<file path="config.mk">
export PLATFORM = ihp-sg13g2
export DESIGN_NAME = upower_multicycle_ctrl_flat
export DESIGN_NICKNAME = d
export VERILOG_FILES = /design/src/rtl/upower_multicycle_ctrl_if.sv /design/src/rtl/upower_multicycle_ctrl.sv /design/src/flat_wrapper.sv
export SDC_FILE = /design/constraint.sdc
export NUM_CORES = 1
export LEC_CHECK = 0
export ABC_AREA = 1
export BUFFER_PORTS_ARGS = -buffer_cell sg13g2_buf_2
export CAP_MARGIN = 30
export CELL_PAD_IN_SITES_DETAIL_PLACEMENT = 1
export CELL_PAD_IN_SITES_GLOBAL_PLACEMENT = 1
export CORE_AREA = 30 30 93 96
export DETAILED_ROUTE_END_ITERATION = 12
export DIE_AREA = 0 0 123 126
export PLACE_DENSITY_LB_ADDON = 0.1
export SLEW_MARGIN = 20
export SYNTH_ARGS = -nofsm -noshare
export SYNTH_HDL_FRONTEND = slang
export SYNTH_SLANG_ARGS = --single-unit
</file>
<file path="constraint.sdc">
create_clock -name clk -period 1.6 [get_ports clk]
set_input_delay 0.08 -clock clk [delete_from_list [all_inputs] [get_ports clk]]
set_output_delay 0.08 -clock clk [all_outputs]
set_load 0.01 [all_outputs]
</file>
<file path="src/rtl/upower_multicycle_ctrl_if.sv">
// Control-side bundle between the uPower multicycle controller and its datapath/memory port.
// Memory handshake: mem_req is held high until a cycle where mem_ack is also high; that cycle completes the request.
interface upower_multicycle_ctrl_if;
    logic       run;
    logic [5:0] po;
    logic [1:0] xods;
    logic       lk;
    logic       cond_true;
    logic       mem_ack;
    logic [2:0] state;
    logic       mem_req;
    logic       mem_we;
    logic       mem_addr_sel;
    logic       ir_write;
    logic       alu_src_imm;
    logic [1:0] alu_sel;
    logic       reg_write;
    logic       rf_wsel;
    logic       lr_write;
    logic       pc_write;
    logic [1:0] pc_src;
    logic       retired;
    logic       illegal;

    modport master (
        input  run, po, xods, lk, cond_true, mem_ack,
        output state, mem_req, mem_we, mem_addr_sel, ir_write, alu_src_imm, alu_sel,
               reg_write, rf_wsel, lr_write, pc_write, pc_src, retired, illegal
    );

    modport slave (
        output run, po, xods, lk, cond_true, mem_ack,
        input  state, mem_req, mem_we, mem_addr_sel, ir_write, alu_src_imm, alu_sel,
               reg_write, rf_wsel, lr_write, pc_write, pc_src, retired, illegal
    );
endinterface

</file>
<file path="src/rtl/upower_multicycle_ctrl.sv">
// Multi-cycle fetch/decode/exec/mem/writeback sequencer for the uPower core over a shared memory port.
// The instruction class is latched in DECODE so every later-stage output is decoded from state plus that class.
module upower_multicycle_ctrl (
    input  logic                            clk,
    input  logic                            rst,
    upower_multicycle_ctrl_if.master        bus
);

    typedef enum logic [2:0] {
        S_FETCH  = 3'd0,
        S_DECODE = 3'd1,
        S_EXEC   = 3'd2,
        S_MEM    = 3'd3,
        S_WB     = 3'd4,
        S_HALT   = 3'd5
    } state_t;

    typedef enum logic [2:0] {
        C_ALUR, C_ADDI, C_LOGI, C_LOAD, C_STORE, C_BC, C_B, C_ILL
    } cls_t;

    function automatic cls_t classify(input logic [5:0] po, input logic [1:0] xods);
        cls_t c;
        case (po)
            6'd31:                      c = C_ALUR;
            6'd14, 6'd15:               c = C_ADDI;
            6'd24, 6'd26, 6'd28:        c = C_LOGI;
            6'd32, 6'd34, 6'd40, 6'd42: c = C_LOAD;
            6'd58:                      c = (xods == 2'd0) ? C_LOAD : C_ILL;
            6'd36, 6'd37, 6'd38, 6'd44: c = C_STORE;
            6'd62:                      c = (xods == 2'd0) ? C_STORE : C_ILL;
            6'd19:                      c = C_BC;
            6'd18:                      c = C_B;
            default:                    c = C_ILL;
        endcase
        return c;
    endfunction

    state_t state_q, state_d;
    cls_t   cls_q, dec_cls;
    logic   pending_q;
    logic   illegal_q;

    logic       mem_req, mem_we, mem_addr_sel, ir_write, alu_src_imm;
    logic [1:0] alu_sel, pc_src;
    logic       reg_write, rf_wsel, lr_write, pc_write, retired;
    logic       ack;

    always_ff @(posedge clk) begin
        if (rst) begin
            state_q   <= S_FETCH;
            cls_q     <= C_ILL;
            pending_q <= 1'b0;
            illegal_q <= 1'b0;
        end else begin
            state_q   <= state_d;
            if (state_q == S_DECODE) cls_q <= dec_cls;
            // Once a fetch request is out, run no longer matters until it is acknowledged.
            pending_q <= (state_q == S_FETCH) && mem_req && !bus.mem_ack;
            if (state_d == S_HALT) illegal_q <= 1'b1;
        end
    end

    always_comb begin
        state_d      = state_q;
        mem_req      = 1'b0;
        mem_we       = 1'b0;
        mem_addr_sel = 1'b0;
        ir_write     = 1'b0;
        alu_src_imm  = 1'b0;
        alu_sel      = 2'd0;
        reg_write    = 1'b0;
        rf_wsel      = 1'b0;
        lr_write     = 1'b0;
        pc_write     = 1'b0;
        pc_src       = 2'd0;
        retired      = 1'b0;
        dec_cls      = classify(bus.po, bus.xods);
        // A reset edge in progress swallows any acknowledge so nothing retires on it.
        ack          = bus.mem_ack && !rst;

        // ALU selects stay constant from EXEC through WB for combinational recompute.
        if (state_q == S_EXEC || state_q == S_MEM || state_q == S_WB) begin
            case (cls_q)
                C_ALUR:          alu_sel = 2'd1;
                C_ADDI:          alu_src_imm = 1'b1;
                C_LOGI: begin
                    alu_src_imm = 1'b1;
                    alu_sel     = 2'd2;
                end
                C_LOAD, C_STORE: alu_src_imm = 1'b1;
                default: ;
            endcase
        end

        case (state_q)
            S_FETCH: begin
                mem_req = (bus.run || pending_q) && !rst;
                if (mem_req && ack) begin
                    ir_write = 1'b1;
                    state_d  = S_DECODE;
                end
            end
            S_DECODE: begin
                state_d = (dec_cls == C_ILL) ? S_HALT : S_EXEC;
            end
            S_EXEC: begin
                case (cls_q)
                    C_LOAD, C_STORE: state_d = S_MEM;
                    C_BC: begin
                        pc_write = 1'b1;
                        pc_src   = bus.cond_true ? 2'd1 : 2'd0;
                        lr_write = bus.lk;
                        retired  = 1'b1;
                        state_d  = S_FETCH;
                    end
                    C_B: begin
                        pc_write = 1'b1;
                        pc_src   = 2'd2;
                        lr_write = bus.lk;
                        retired  = 1'b1;
                        state_d  = S_FETCH;
                    end
                    default: state_d = S_WB;
                endcase
            end
            S_MEM: begin
                mem_req      = 1'b1;
                mem_addr_sel = 1'b1;
                mem_we       = (cls_q == C_STORE);
                if (ack) begin
                    if (cls_q == C_STORE) begin
                        pc_write = 1'b1;
                        retired  = 1'b1;
                        state_d  = S_FETCH;
                    end else begin
                        state_d  = S_WB;
                    end
                end
            end
            S_WB: begin
                reg_write = 1'b1;
                rf_wsel   = (cls_q == C_LOAD);
                pc_write  = 1'b1;
                retired   = 1'b1;
                state_d   = S_FETCH;
            end
            S_HALT: state_d = S_HALT;
            default: state_d = S_FETCH;
        endcase
    end

    assign bus.state        = state_q;
    assign bus.mem_req      = mem_req;
    assign bus.mem_we       = mem_we;
    assign bus.mem_addr_sel = mem_addr_sel;
    assign bus.ir_write     = ir_write;
    assign bus.alu_src_imm  = alu_src_imm;
    assign bus.alu_sel      = alu_sel;
    assign bus.reg_write    = reg_write;
    assign bus.rf_wsel      = rf_wsel;
    assign bus.lr_write     = lr_write;
    assign bus.pc_write     = pc_write;
    assign bus.pc_src       = pc_src;
    assign bus.retired      = retired;
    assign bus.illegal      = illegal_q;

endmodule

</file>
<file path="src/flat_wrapper.sv">
// flat-port wrapper written by rule: the top's interface ports become plain ports
module upower_multicycle_ctrl_flat 
  (clk, rst, bus_run, bus_po, bus_xods, bus_lk, bus_cond_true, bus_mem_ack, bus_state, bus_mem_req, bus_mem_we, bus_mem_addr_sel, bus_ir_write, bus_alu_src_imm, bus_alu_sel, bus_reg_write, bus_rf_wsel, bus_lr_write, bus_pc_write, bus_pc_src, bus_retired, bus_illegal);
  upower_multicycle_ctrl_if bus_i ();
  input  logic clk;
  input  logic rst;
  input wire logic [$bits(bus_i.run)-1:0] bus_run;
  input wire logic [$bits(bus_i.po)-1:0] bus_po;
  input wire logic [$bits(bus_i.xods)-1:0] bus_xods;
  input wire logic [$bits(bus_i.lk)-1:0] bus_lk;
  input wire logic [$bits(bus_i.cond_true)-1:0] bus_cond_true;
  input wire logic [$bits(bus_i.mem_ack)-1:0] bus_mem_ack;
  output wire logic [$bits(bus_i.state)-1:0] bus_state;
  output wire logic [$bits(bus_i.mem_req)-1:0] bus_mem_req;
  output wire logic [$bits(bus_i.mem_we)-1:0] bus_mem_we;
  output wire logic [$bits(bus_i.mem_addr_sel)-1:0] bus_mem_addr_sel;
  output wire logic [$bits(bus_i.ir_write)-1:0] bus_ir_write;
  output wire logic [$bits(bus_i.alu_src_imm)-1:0] bus_alu_src_imm;
  output wire logic [$bits(bus_i.alu_sel)-1:0] bus_alu_sel;
  output wire logic [$bits(bus_i.reg_write)-1:0] bus_reg_write;
  output wire logic [$bits(bus_i.rf_wsel)-1:0] bus_rf_wsel;
  output wire logic [$bits(bus_i.lr_write)-1:0] bus_lr_write;
  output wire logic [$bits(bus_i.pc_write)-1:0] bus_pc_write;
  output wire logic [$bits(bus_i.pc_src)-1:0] bus_pc_src;
  output wire logic [$bits(bus_i.retired)-1:0] bus_retired;
  output wire logic [$bits(bus_i.illegal)-1:0] bus_illegal;
  assign bus_i.run = bus_run;
  assign bus_i.po = bus_po;
  assign bus_i.xods = bus_xods;
  assign bus_i.lk = bus_lk;
  assign bus_i.cond_true = bus_cond_true;
  assign bus_i.mem_ack = bus_mem_ack;
  assign bus_state = bus_i.state;
  assign bus_mem_req = bus_i.mem_req;
  assign bus_mem_we = bus_i.mem_we;
  assign bus_mem_addr_sel = bus_i.mem_addr_sel;
  assign bus_ir_write = bus_i.ir_write;
  assign bus_alu_src_imm = bus_i.alu_src_imm;
  assign bus_alu_sel = bus_i.alu_sel;
  assign bus_reg_write = bus_i.reg_write;
  assign bus_rf_wsel = bus_i.rf_wsel;
  assign bus_lr_write = bus_i.lr_write;
  assign bus_pc_write = bus_i.pc_write;
  assign bus_pc_src = bus_i.pc_src;
  assign bus_retired = bus_i.retired;
  assign bus_illegal = bus_i.illegal;
  upower_multicycle_ctrl u_core (.clk(clk), .rst(rst), .bus(bus_i));
endmodule
</file>
==> results_dict.tcl, run 1 <==
set metrics [dict create \
    status "completed" \
    synth_area_per_cell_um2 10.7 \
    core_area_mm2 0.00401 \
    grt_pass1_vias 993 \
    synth-seq-cells 8 \
    drcViolationCount 0 \
    skew_ps 7.42 \
    ctsRootBufferMaster "buf_2" \
    nWellTaps 0 \
    path_buf_inv 2 \
    postRouteAntennaNets 0 \
    cts.clk_slew.worst_paths_ps 60 \
    grt_max_degree 9 \
    maxSlewHeadroom 0.910 \
    max_stage_delay_ps 250 \
    worstPathArrival_ps 1180 \
    drv_fanout 0 \
    syn2layout_area_growth_pct 25.2 \
    drv_cap 0 \
    crit_type "reg2reg" \
    slew_violations 0 \
    cp-start-kind "flop" \
    total_leakage_power_uw 0.127 \
    rows 17 \
    cp_max_fo 7 \
    syn_inst 130 \
    postCtsHoldBufs 0 \
    grt_pass1_wl_mm 6.28 \
    cp.depth 8 \
    globalplace.congestion 0.512 \
    ioPinCount 32 \
    cts_max_level 1 \
    drtIter0Drc 42 \
    critPathSlowestCell "dfrbpq_1" \
    detail_route.wl_per_cell_um 22.8 \
    path_cells "inv_1 -> nor3_1 -> inv_1 -> nor3_1 -> nor3_1 -> o21ai_1 -> nor2b_1 -> nor2b_1" \
    critical_path.endpoint_type "flop" \
    r2r.worst_path.cells 8 \
    numCtsBuffers 3 \
    critPathLaunch "u_core.bus.state[1]$_SDFF_PP0_" \
    ir_drop_uv 1650 \
    hp-start "bus_mem_ack" \
    tightestPinTransition_ps 225 \
    clockBufferDepth 2 \
    wl_mm 3.87 \
    r2r_slack_ps 460 \
    reg2reg_from "u_core.bus.state[1]$_SDFF_PP0_" \
    route.metal4.wl_um 0 \
    tns_ps 0 \
    yosysWarnings 1 \
    cts_sinks 8 \
    drive_gt1_frac 0.282 \
    grt_overflow 0 \
    dieArea_mm2 0.0155 \
    cts_tree "done" \
    die_y_um 126 \
    fin_nets 186 \
    wl_metal3_mm 1.50 \
    ys_types 22 \
    worstPathRequired_ps 1640 \
    min_period_ps 1140 \
    crit_path_frequent_cell "nor3_1" \
    vias_per_cell 5.24 \
    antenna_found_initial 0 \
    finalSetupViolCount 0 \
    power_uw 461 \
    rsz0062_at_grt "no" \
    ys_seq_area_frac 0.282 \
    dp_hpwl_mm 3.53 \
    synthesis.area_mm2 0.00139 \
    via_count 890 \
    start_util 0.347 \
    finalHoldViolCount 0 \
    timing.final.crit_share 0.711 \
    die_x_um 123 \
    n_antenna_cell 0 \
    grt_use_total 0.0352 \
    cts_resized 0 \
    p_per_area_mw_per_mm2 265 \
    crit_family "simple AND/OR/NAND/NOR gates" \
    r2r_end "u_core.bus.illegal$_SDFFE_PP0P_" \
    cts_setup_buffers 0 \
    holdCritPathClass "in2reg" \
    wl_metal2_mm 2.36 \
    io_buffers 31 \
    crit_path_end "u_core.bus.illegal$_SDFFE_PP0P_" \
    max_freq_mhz 879 \
    first_pass_iters 4 \
    clk_latency_ps 160 \
]
[layout by cell type (no fill, tap or decap), types with 2 or more instances in the layout]
master    synthesis  layout
a21oi_1           9       9
a21oi_2           2       2
buf_2             1      34
dfrbpq_1          8       8
inv_1            18      18
nand2_1          20      20
nand2_2           7       7
nand2b_1          2       2
nand3_1           9       9
nor2_1           21      21
nor2_2            3       3
nor2b_1           5       5
nor3_1            9       9
nor4_1            2       2
o21ai_1           7       7
tiehi             1       8
[cells by family (layout without fill, tap and decap cells)]
kind of cell | count (synthesis) | count (layout) | share of synthesized area
buf+inv | 22 | 55 | 0.0952
compound gates | 18 | 18 | 0.125
simple gates | 81 | 81 | 0.493
other cells | 1 | 8 | 0.00522
flops | 8 | 8 | 0.282
[registers in the layout, indices dropped and copies added (netlist names)]
name                flops
u_core.bus.state        3
u_core.bus.illegal      1
u_core.pending_q        1
u_core.cls_q            3
[how the worst min path moves through the flow]
| stage | slack, ps | endpoint | depth (start not counted) |
|---|---|---|---|
| 5_1_grt | 50 | u_core.pending_q$_SDFF_PP0_ | 2 |
| 2_1_floorplan | 140 | u_core.pending_q$_SDFF_PP0_ | 1 |
| 4_1_cts | 50 | u_core.pending_q$_SDFF_PP0_ | 2 |
| 3_3_place_gp | 210 | u_core.pending_q$_SDFF_PP0_ | 2 |
| 3_5_place_dp | 210 | u_core.pending_q$_SDFF_PP0_ | 2 |
| 6_report | 50 | u_core.pending_q$_SDFF_PP0_ | 2 |
[routing by layer]
layer / global-route usage / vias to the layer above / share of wire
Metal5: 0 / - / 0
Metal4: 0 / 0 / 0
Metal3: 0.0513 / 0 / 0.39
Metal2: 0.0950 / 399 / 0.61
Metal1: - / 491 / -
[worst reg2reg max path, delay by kind of cell (launching register included)]
kind,cells,stage delay [ps]
flip-flops,1,250
AO/OA/AOI/OAI,1,100
buffers and inverters,2,180
AND/OR/NAND/NOR,5,500
[layout make-up]
class / instances / area [um^2]
tie cells: 8 / 58.1
clock buffers: 3 / 27.2
flip-flops and latches: 8 / 392
fillers: 343 / 2270
inverters: 20 / 116
multi-input cells: 99 / 860
repair buffers: 32 / 288
[Yosys cell counts]
library cell	count	area, um^2
nor2_1	21	152
nand2_1	20	145
inv_1	18	98.0
a21oi_1	9	81.6
nand3_1	9	81.6
nor3_1	9	81.6
dfrbpq_1	8	392
nand2_2	7	76.2
o21ai_1	7	63.5
nor2b_1	5	45.4
nor2_2	3	32.7
a21oi_2	2	29.0
nand2b_1	2	18.1
nor4_1	2	21.8
and2_1	1	9.07
buf_1	1	7.26
buf_2	1	9.07
inv_2	1	7.26
inv_4	1	10.9
nand3b_1	1	12.7
or2_1	1	9.07
tiehi	1	7.26
[where the power goes]
group          internal (uW)  switching [uW]
clock                   37.1            44.9
combinational           37.9            58.2
sequential               275            7.62
[stage by stage]
step	util	setup WS (ps)	cells	hold WS, ps	cell area, um^2
final	0.434	462	170	52.7	1740
after global routing	0.434	332	170	51.0	1740
after CTS	0.434	440	170	50.4	1740
after detailed placement	0.428	462	167	214	1710
after global placement	0.428	470	167	211	1710
after floorplan	-	549	137	136	1440
Note: power is estimated with default switching activity, not from simulation.
==> inputs of run 2 (changes only) <==
--- a/config.mk
+++ b/config.mk
@@ -5,14 +5,14 @@
 export SDC_FILE = /design/constraint.sdc
 export NUM_CORES = 1
 export LEC_CHECK = 0
-export ABC_AREA = 1
+export ABC_AREA = 0
 export BUFFER_PORTS_ARGS = -buffer_cell sg13g2_buf_2
 export CAP_MARGIN = 30
 export CELL_PAD_IN_SITES_DETAIL_PLACEMENT = 1
 export CELL_PAD_IN_SITES_GLOBAL_PLACEMENT = 1
-export CORE_AREA = 30 30 93 96
+export CORE_MARGIN = 30
+export CORE_UTILIZATION = 35
 export DETAILED_ROUTE_END_ITERATION = 12
-export DIE_AREA = 0 0 123 126
 export PLACE_DENSITY_LB_ADDON = 0.1
 export SLEW_MARGIN = 20
 export SYNTH_ARGS = -nofsm -noshare
==> constraint.sdc (replaced) <==
create_clock -name clk -period 1 [get_ports clk]
set_input_delay 0.05 -clock clk [delete_from_list [all_inputs] [get_ports clk]]
set_output_delay 0.05 -clock clk [all_outputs]
set_load 0.01 [all_outputs]
==> run 2 against run 1 <==
Against the previous run: clock-buffer cell count did not move; die area increased by 5.0%; highest routed layer is now Metal4; final area up 28%; via count grew 27%; power up 66%; clock skew decreased by 0.87 ps; critical endpoint is now bus_lr_write; the run now ends with negative setup slack unresolved.
==> results_dict.tcl, run 2 <==
set metrics [dict create \
    stdcell_area_mm2 0.00224 \
    postRouteAntennaNets 0 \
    drv_fanout 0 \
    antenna_found_initial 0 \
    finalSetupViolCount 3 \
    p_per_area_mw_per_mm2 342 \
    first_pass_iters 4 \
    rows 17 \
    cp_max_fo 5 \
    worstPathRequired_ps 950 \
    critical_path.endpoint_type "output pin" \
    ys_types 28 \
    grt_pass1_wl_mm 7.55 \
    start_util 0.370 \
    syn2layout_area_growth_pct 40.1 \
    cts.clk_slew.worst_paths_ps 50 \
    fin_ws_ps -12.6 \
    utilization 0.518 \
    max_stage_delay_ps 210 \
    cp-start-kind "flop" \
    yosys-top-cells-count "nor2_1, nand2b_1, o21ai_1" \
    crit_family "simple AND/OR/NAND/NOR gates" \
    cts_max_level 1 \
    cts_tree "done" \
    synth.most_common_cell "nor2_1" \
    dieArea_mm2 0.0163 \
    ir_drop_uv 5220 \
    placed_cell_area_mm2 0.00198 \
    synth_area_per_cell_um2 12.3 \
    fin_cells 198 \
    reg2reg_from "u_core.bus.state[1]$_SDFF_PP0_" \
    wl_metal2_mm 3.11 \
    cts_sinks 8 \
    dp.cells 180 \
    synth_area_leaders "dfrbpq_1, nor2_1, a21o_1" \
    netSwitchingFraction 0.246 \
    layout_common_cells "buf_2, buf_1, nor2_1" \
    total_leakage_power_uw 0.116 \
    holdCritPathClass "in2reg" \
    tightestPinTransition_ps 209 \
    ioPinCount 32 \
    globalplace.congestion 0.490 \
    netlist.top_cell.by_area "dfrbpq_1" \
    vias_per_cell 5.71 \
    crit_path_end "bus_lr_write" \
    clockBufferDepth 2 \
    nWellTaps 0 \
    route.metal4.wl_um 68 \
    r2r.worst_path.cells 6 \
    path_cells "nor2b_2 -> nand2_2 -> buf_1 -> nor4_2 -> buf_2" \
    wl_metal3_mm 1.90 \
    grt_overflow 0 \
    critPathLaunch "u_core.bus.state[1]$_SDFF_PP0_" \
    synth-seq-cells 8 \
    worstPathArrival_ps 960 \
    status "finished, violations left" \
    max_freq_mhz 988 \
    skew_ps 6.54 \
    violations "negative setup slack" \
    synthesis.area_mm2 0.00160 \
    clk_latency_ps 160 \
    r2r_slack_ps 20 \
    via_count 1130 \
    slew_violations 0 \
    synth_top_area_share 0.245 \
    syn_inst 130 \
    core_area_mm2 0.00432 \
    drive_gt1_frac 0.308 \
    die_x_um 128 \
    highest_layer "Metal4" \
    p_int_uw 578 \
    yosysWarnings 1 \
    postCtsHoldBufs 0 \
    pwr-share-comb 0.257 \
    n_antenna_cell 0 \
    drv_cap 0 \
    wl_mm 5.08 \
    finalHoldViolCount 0 \
    grt_use_total 0.0408 \
    path_buf_inv 2 \
    grt_pass1_vias 1162 \
    grt_max_degree 9 \
    detail_route.wl_per_cell_um 25.7 \
    p_sw_uw 188 \
    ctsRootBufferMaster "buf_2" \
    drtIter0Drc 42 \
    timing.final.crit_share 1.01 \
    die_y_um 128 \
    rsz0062_at_grt "yes" \
    critPathSlowestCell "dfrbpq_2" \
    min_period_ps 1010 \
    crit_type "reg2out" \
    numCtsBuffers 3 \
    ys_seq_area_frac 0.245 \
    cp.depth 5 \
    synth-main-ff-cell "dfrbpq_1" \
    pwr-share-clk 0.171 \
    final_common_cell "buf_2" \
    io_buffers 31 \
    drcViolationCount 0 \
    dp_hpwl_mm 3.98 \
    maxSlewHeadroom 0.917 \
    seq_power_share 0.572 \
    fin_nets 214 \
    r2r_end "u_core.bus.state[1]$_SDFF_PP0_" \
]
## run 2: cell types whose count changed after synthesis, sizes merged, moves of 4 or more
| cell | delta |
|---|---|
| nand2b | +7 |
| buf | +5 |
| nand3 | -7 |
| nand2 | -18 |
| and2 | +4 |
| a21o | +8 |
| nor4 | +4 |
| nor2 | -7 |
| inv | -13 |
| a22oi | +6 |
| a21oi | -4 |
## run 2: cells by family (layout without fill, tap and decap cells)
logic type	after synthesis	after routing	synth area share
xor gates and xnor gates	3	3	0.0273
muxes	2	2	0.0227
other	1	8	0.00455
DFF	8	8	0.245
AOI/OAI and AO/OA	33	33	0.223
buffers and inverters	14	75	0.0773
and+or+nand+nor	69	69	0.400
## run 2: worst min-delay path by stage
stage,from,end,depth (start not counted)
2_1_floorplan,rst,u_core.bus.state[1]$_SDFF_PP0_,1
3_3_place_gp,bus_mem_ack,u_core.pending_q$_SDFF_PP0_,2
3_5_place_dp,bus_mem_ack,u_core.pending_q$_SDFF_PP0_,2
4_1_cts,bus_mem_ack,u_core.pending_q$_SDFF_PP0_,2
5_1_grt,bus_mem_ack,u_core.pending_q$_SDFF_PP0_,2
6_report,bus_mem_ack,u_core.pending_q$_SDFF_PP0_,2
## run 2: what timing repair did
item,in CTS,in global routing
pin swaps,5,8
endpoints found under the setup margin,10,12
setup buffers,7,9
resized for setup,9,15
endpoints found under the hold margin,0,0
## run 2: worst register-to-register path: stages, from the launching register on
cell	delay, ps
dfrbpq_2	210
nor2b_2	170
buf_1	110
buf_1	70
nand3b_1	120
buf_1	100
a21oi_1	80
## run 2: stage by stage
step	setup slack [ps]	power (uW)	hold WS [ps]	TNS, ps
after CTS	5.82	758	41.4	0
after global routing	-87.8	803	44.3	-479
after floorplan	51.4	553	103	0
after global placement	32.1	616	204	0
final	-12.6	766	49.1	-27.3
after detailed placement	-9.47	621	206	-24.1
## run 2: final cells by class
| class | instances | area (um^2) |
|---|---|---|
| tie cells | 8 | 58.1 |
| multi-input cells | 107 | 1170 |
| clock buffers | 3 | 27.2 |
| flip-flops and latches | 8 | 397 |
| inverters | 7 | 39.9 |
| fillers | 348 | 2080 |
| repair buffers | 65 | 548 |
## run 2: power by group through the flow
stage / Sequential [uW] / Clock [uW] / Combinational [uW]
6_report: 438 / 131 / 197
5_1_grt: 438 / 147 / 218
4_1_cts: 437 / 136 / 185
3_5_place_dp: 442 / 0 / 180
3_3_place_gp: 441 / 0 / 175
2_1_floorplan: 443 / 0 / 110
## run 2: metal layers
layer,track usage,vias to the layer above
Metal5,0,-
Metal4,0,0
Metal3,0.0599,23
Metal2,0.109,514
Metal1,-,593
==> inputs of run 3 (changes only) <==
--- a/config.mk
+++ b/config.mk
@@ -13,6 +13,7 @@
 export CORE_MARGIN = 30
 export CORE_UTILIZATION = 35
 export DETAILED_ROUTE_END_ITERATION = 12
+export HOLD_SLACK_MARGIN = 0.05
 export PLACE_DENSITY_LB_ADDON = 0.1
 export SLEW_MARGIN = 20
 export SYNTH_ARGS = -nofsm -noshare
==> run 3 against run 2 <==
Against the previous run: the flow still finishes with violations (negative setup slack); sequential cell count unchanged; clock skew is 0.97 ps higher; non-clock buffer count increased by 1; clock-buffer cell count did not move; utilization up 0.50 points; fmax down 0.22%; via count rose by 0.62%; setup slack got worse by 2.2 ps; power is 0.82% higher; critical endpoint is now bus_retired.
==> results_dict.tcl, run 3 (same netlist as run 2, synthesis figures left out) <==
set metrics [dict create \
    status "finished, violations left" \
    tightestPinTransition_ps 209 \
    wl_mm 5.11 \
    drtIter0Drc 41 \
    maxSlewHeadroom 0.917 \
    ir_drop_uv 4400 \
    worstPathRequired_ps 950 \
    cts_tree "done" \
    drcViolationCount 0 \
    clockBufferDepth 2 \
    globalplace.congestion 0.490 \
    fin_nets 215 \
    crit_family "simple AND/OR/NAND/NOR gates" \
    via_count 1137 \
    max_stage_delay_ps 210 \
    hp-start "rst" \
    reg2reg_from "u_core.bus.state[1]$_SDFF_PP0_" \
    p_per_area_mw_per_mm2 342 \
    path_cells "nor2b_2 -> and4_1 -> nand3_1 -> nand2_2 -> buf_2" \
    antenna_found_initial 0 \
    skew_ps 7.51 \
    n_antenna_cell 0 \
    vias_per_cell 5.71 \
    core_area_mm2 0.00432 \
    drv_cap 0 \
    first_pass_iters 4 \
    layout_common_cells "buf_2, buf_1, nor2_1" \
    grt_max_degree 9 \
    crit_type "reg2out" \
    rows 17 \
    holdPathEnd "u_core.bus.state[1]$_SDFF_PP0_" \
    max_freq_mhz 985 \
    cts_max_level 1 \
    finalHoldViolCount 0 \
    cts.clk_slew.worst_paths_ps 50 \
    final_common_cell "buf_2" \
    violations "negative setup slack" \
    die_y_um 128 \
    syn2layout_area_growth_pct 41.5 \
    r2r.worst_path.cells 6 \
    holdCritPathClass "in2reg" \
    path_buf_inv 1 \
    clk_latency_ps 160 \
    wl_metal2_mm 3.11 \
    slew_violations 0 \
    grt_overflow 0 \
    drive_gt1_frac 0.322 \
    dieArea_mm2 0.0163 \
    rsz0062_at_grt "yes" \
    finalSetupViolCount 3 \
    highest_layer "Metal4" \
    worstPathArrival_ps 960 \
    nWellTaps 0 \
    wl_metal3_mm 1.93 \
    detail_route.wl_per_cell_um 25.7 \
    utilization 0.523 \
    grt_use_total 0.0408 \
    hold-path-cell-count 2 \
    route.metal4.wl_um 66 \
    grt_pass1_wl_mm 7.55 \
    timing.final.crit_share 1.01 \
    cp-start-kind "flop" \
    cp_max_fo 5 \
    ioPinCount 32 \
    drv_fanout 0 \
    die_x_um 128 \
    r2r_slack_ps 30 \
    min_period_ps 1010 \
    critPathSlowestCell "dfrbpq_2" \
    grt_pass1_vias 1169 \
    r2r_end "u_core.bus.state[1]$_SDFF_PP0_" \
    fin_ws_ps -14.8 \
    postRouteAntennaNets 0 \
    start_util 0.370 \
    io_buffers 31 \
    total_leakage_power_uw 0.115 \
    critical_path.endpoint_type "output pin" \
    cts_sinks 8 \
    dp_hpwl_mm 3.98 \
    numCtsBuffers 3 \
    ctsRootBufferMaster "buf_2" \
    power_uw 772 \
]
## run 3: cell count changes in the layout (fill, tap and decap cells not counted)
cell	before	now
buf_1	29	26
buf_2	37	40
dlygate4sd3_1	0	1
## run 3: what timing repair did
item / 4_1_cts / 5_1_grt
setup buffers: 7 / 10
gates resized for setup: 9 / 18
hold buffers: 1 / 0
pin swaps: 5 / 8
endpoints found under the hold margin: 1 / 0
endpoints found under the setup margin: 10 / 14
## run 3: area by class of cell
type / count / area, um^2
multi-input combinational: 107 / 1170
inverter: 7 / 39.9
tie: 8 / 58.1
timing repair buffer: 66 / 570
clock buffer: 3 / 27.2
fill: 348 / 2060
sequential: 8 / 397
## run 3: how the worst max path moves through the flow
stage / from / endpoint / slack, ps / cells past startpoint
floorplan: u_core.bus.state[1]$_SDFF_PP0_ / bus_retired / 50 / 5
global placement: bus_po[4] / u_core.bus.state[0]$_SDFF_PP0_ / 30 / 6
detailed placement: bus_po[1] / u_core.bus.illegal$_SDFFE_PP0P_ / -9 / 6
CTS: u_core.bus.state[1]$_SDFF_PP0_ / bus_retired / 6 / 6
global route: u_core.bus.state[1]$_SDFF_PP0_ / bus_lr_write / -80 / 5
finish: u_core.bus.state[1]$_SDFF_PP0_ / bus_retired / -10 / 5
## run 3: layer usage
layer / vias to the layer above / track usage
Metal2: 522 / 0.108
Metal5: - / 0
Metal3: 22 / 0.0604
Metal1: 593 / -
Metal4: 0 / 0
## run 3: worst reg2reg max path: cells and delay by family, from the launching register on
kind,cells,stage delay [ps]
buffers and inverters,3,270
DFF,1,210
AOI/OAI and AO/OA,1,80
and+or+nand+nor,2,290
## run 3: metrics by stage
stage / TNS, ps / cell area, um^2 / setup slack, ps / cells / hold slack, ps
after global placement: 0 / 1980 / 32.1 / 180 / 204
final: -41.3 / 2260 / -14.8 / 199 / 89.9
after global routing: -490 / 2260 / -79.1 / 199 / 93.3
after CTS: 0 / 2110 / 5.82 / 191 / 91.4
after detailed placement: -24.1 / 1980 / -9.47 / 180 / 206
after floorplan: 0 / 1650 / 51.4 / 137 / 103
## run 3: report_power, final
part           internal, uW  switching (uW)
clock                  59.5            73.9
combinational          89.7             111
sequential              431            7.03
total                   580             192
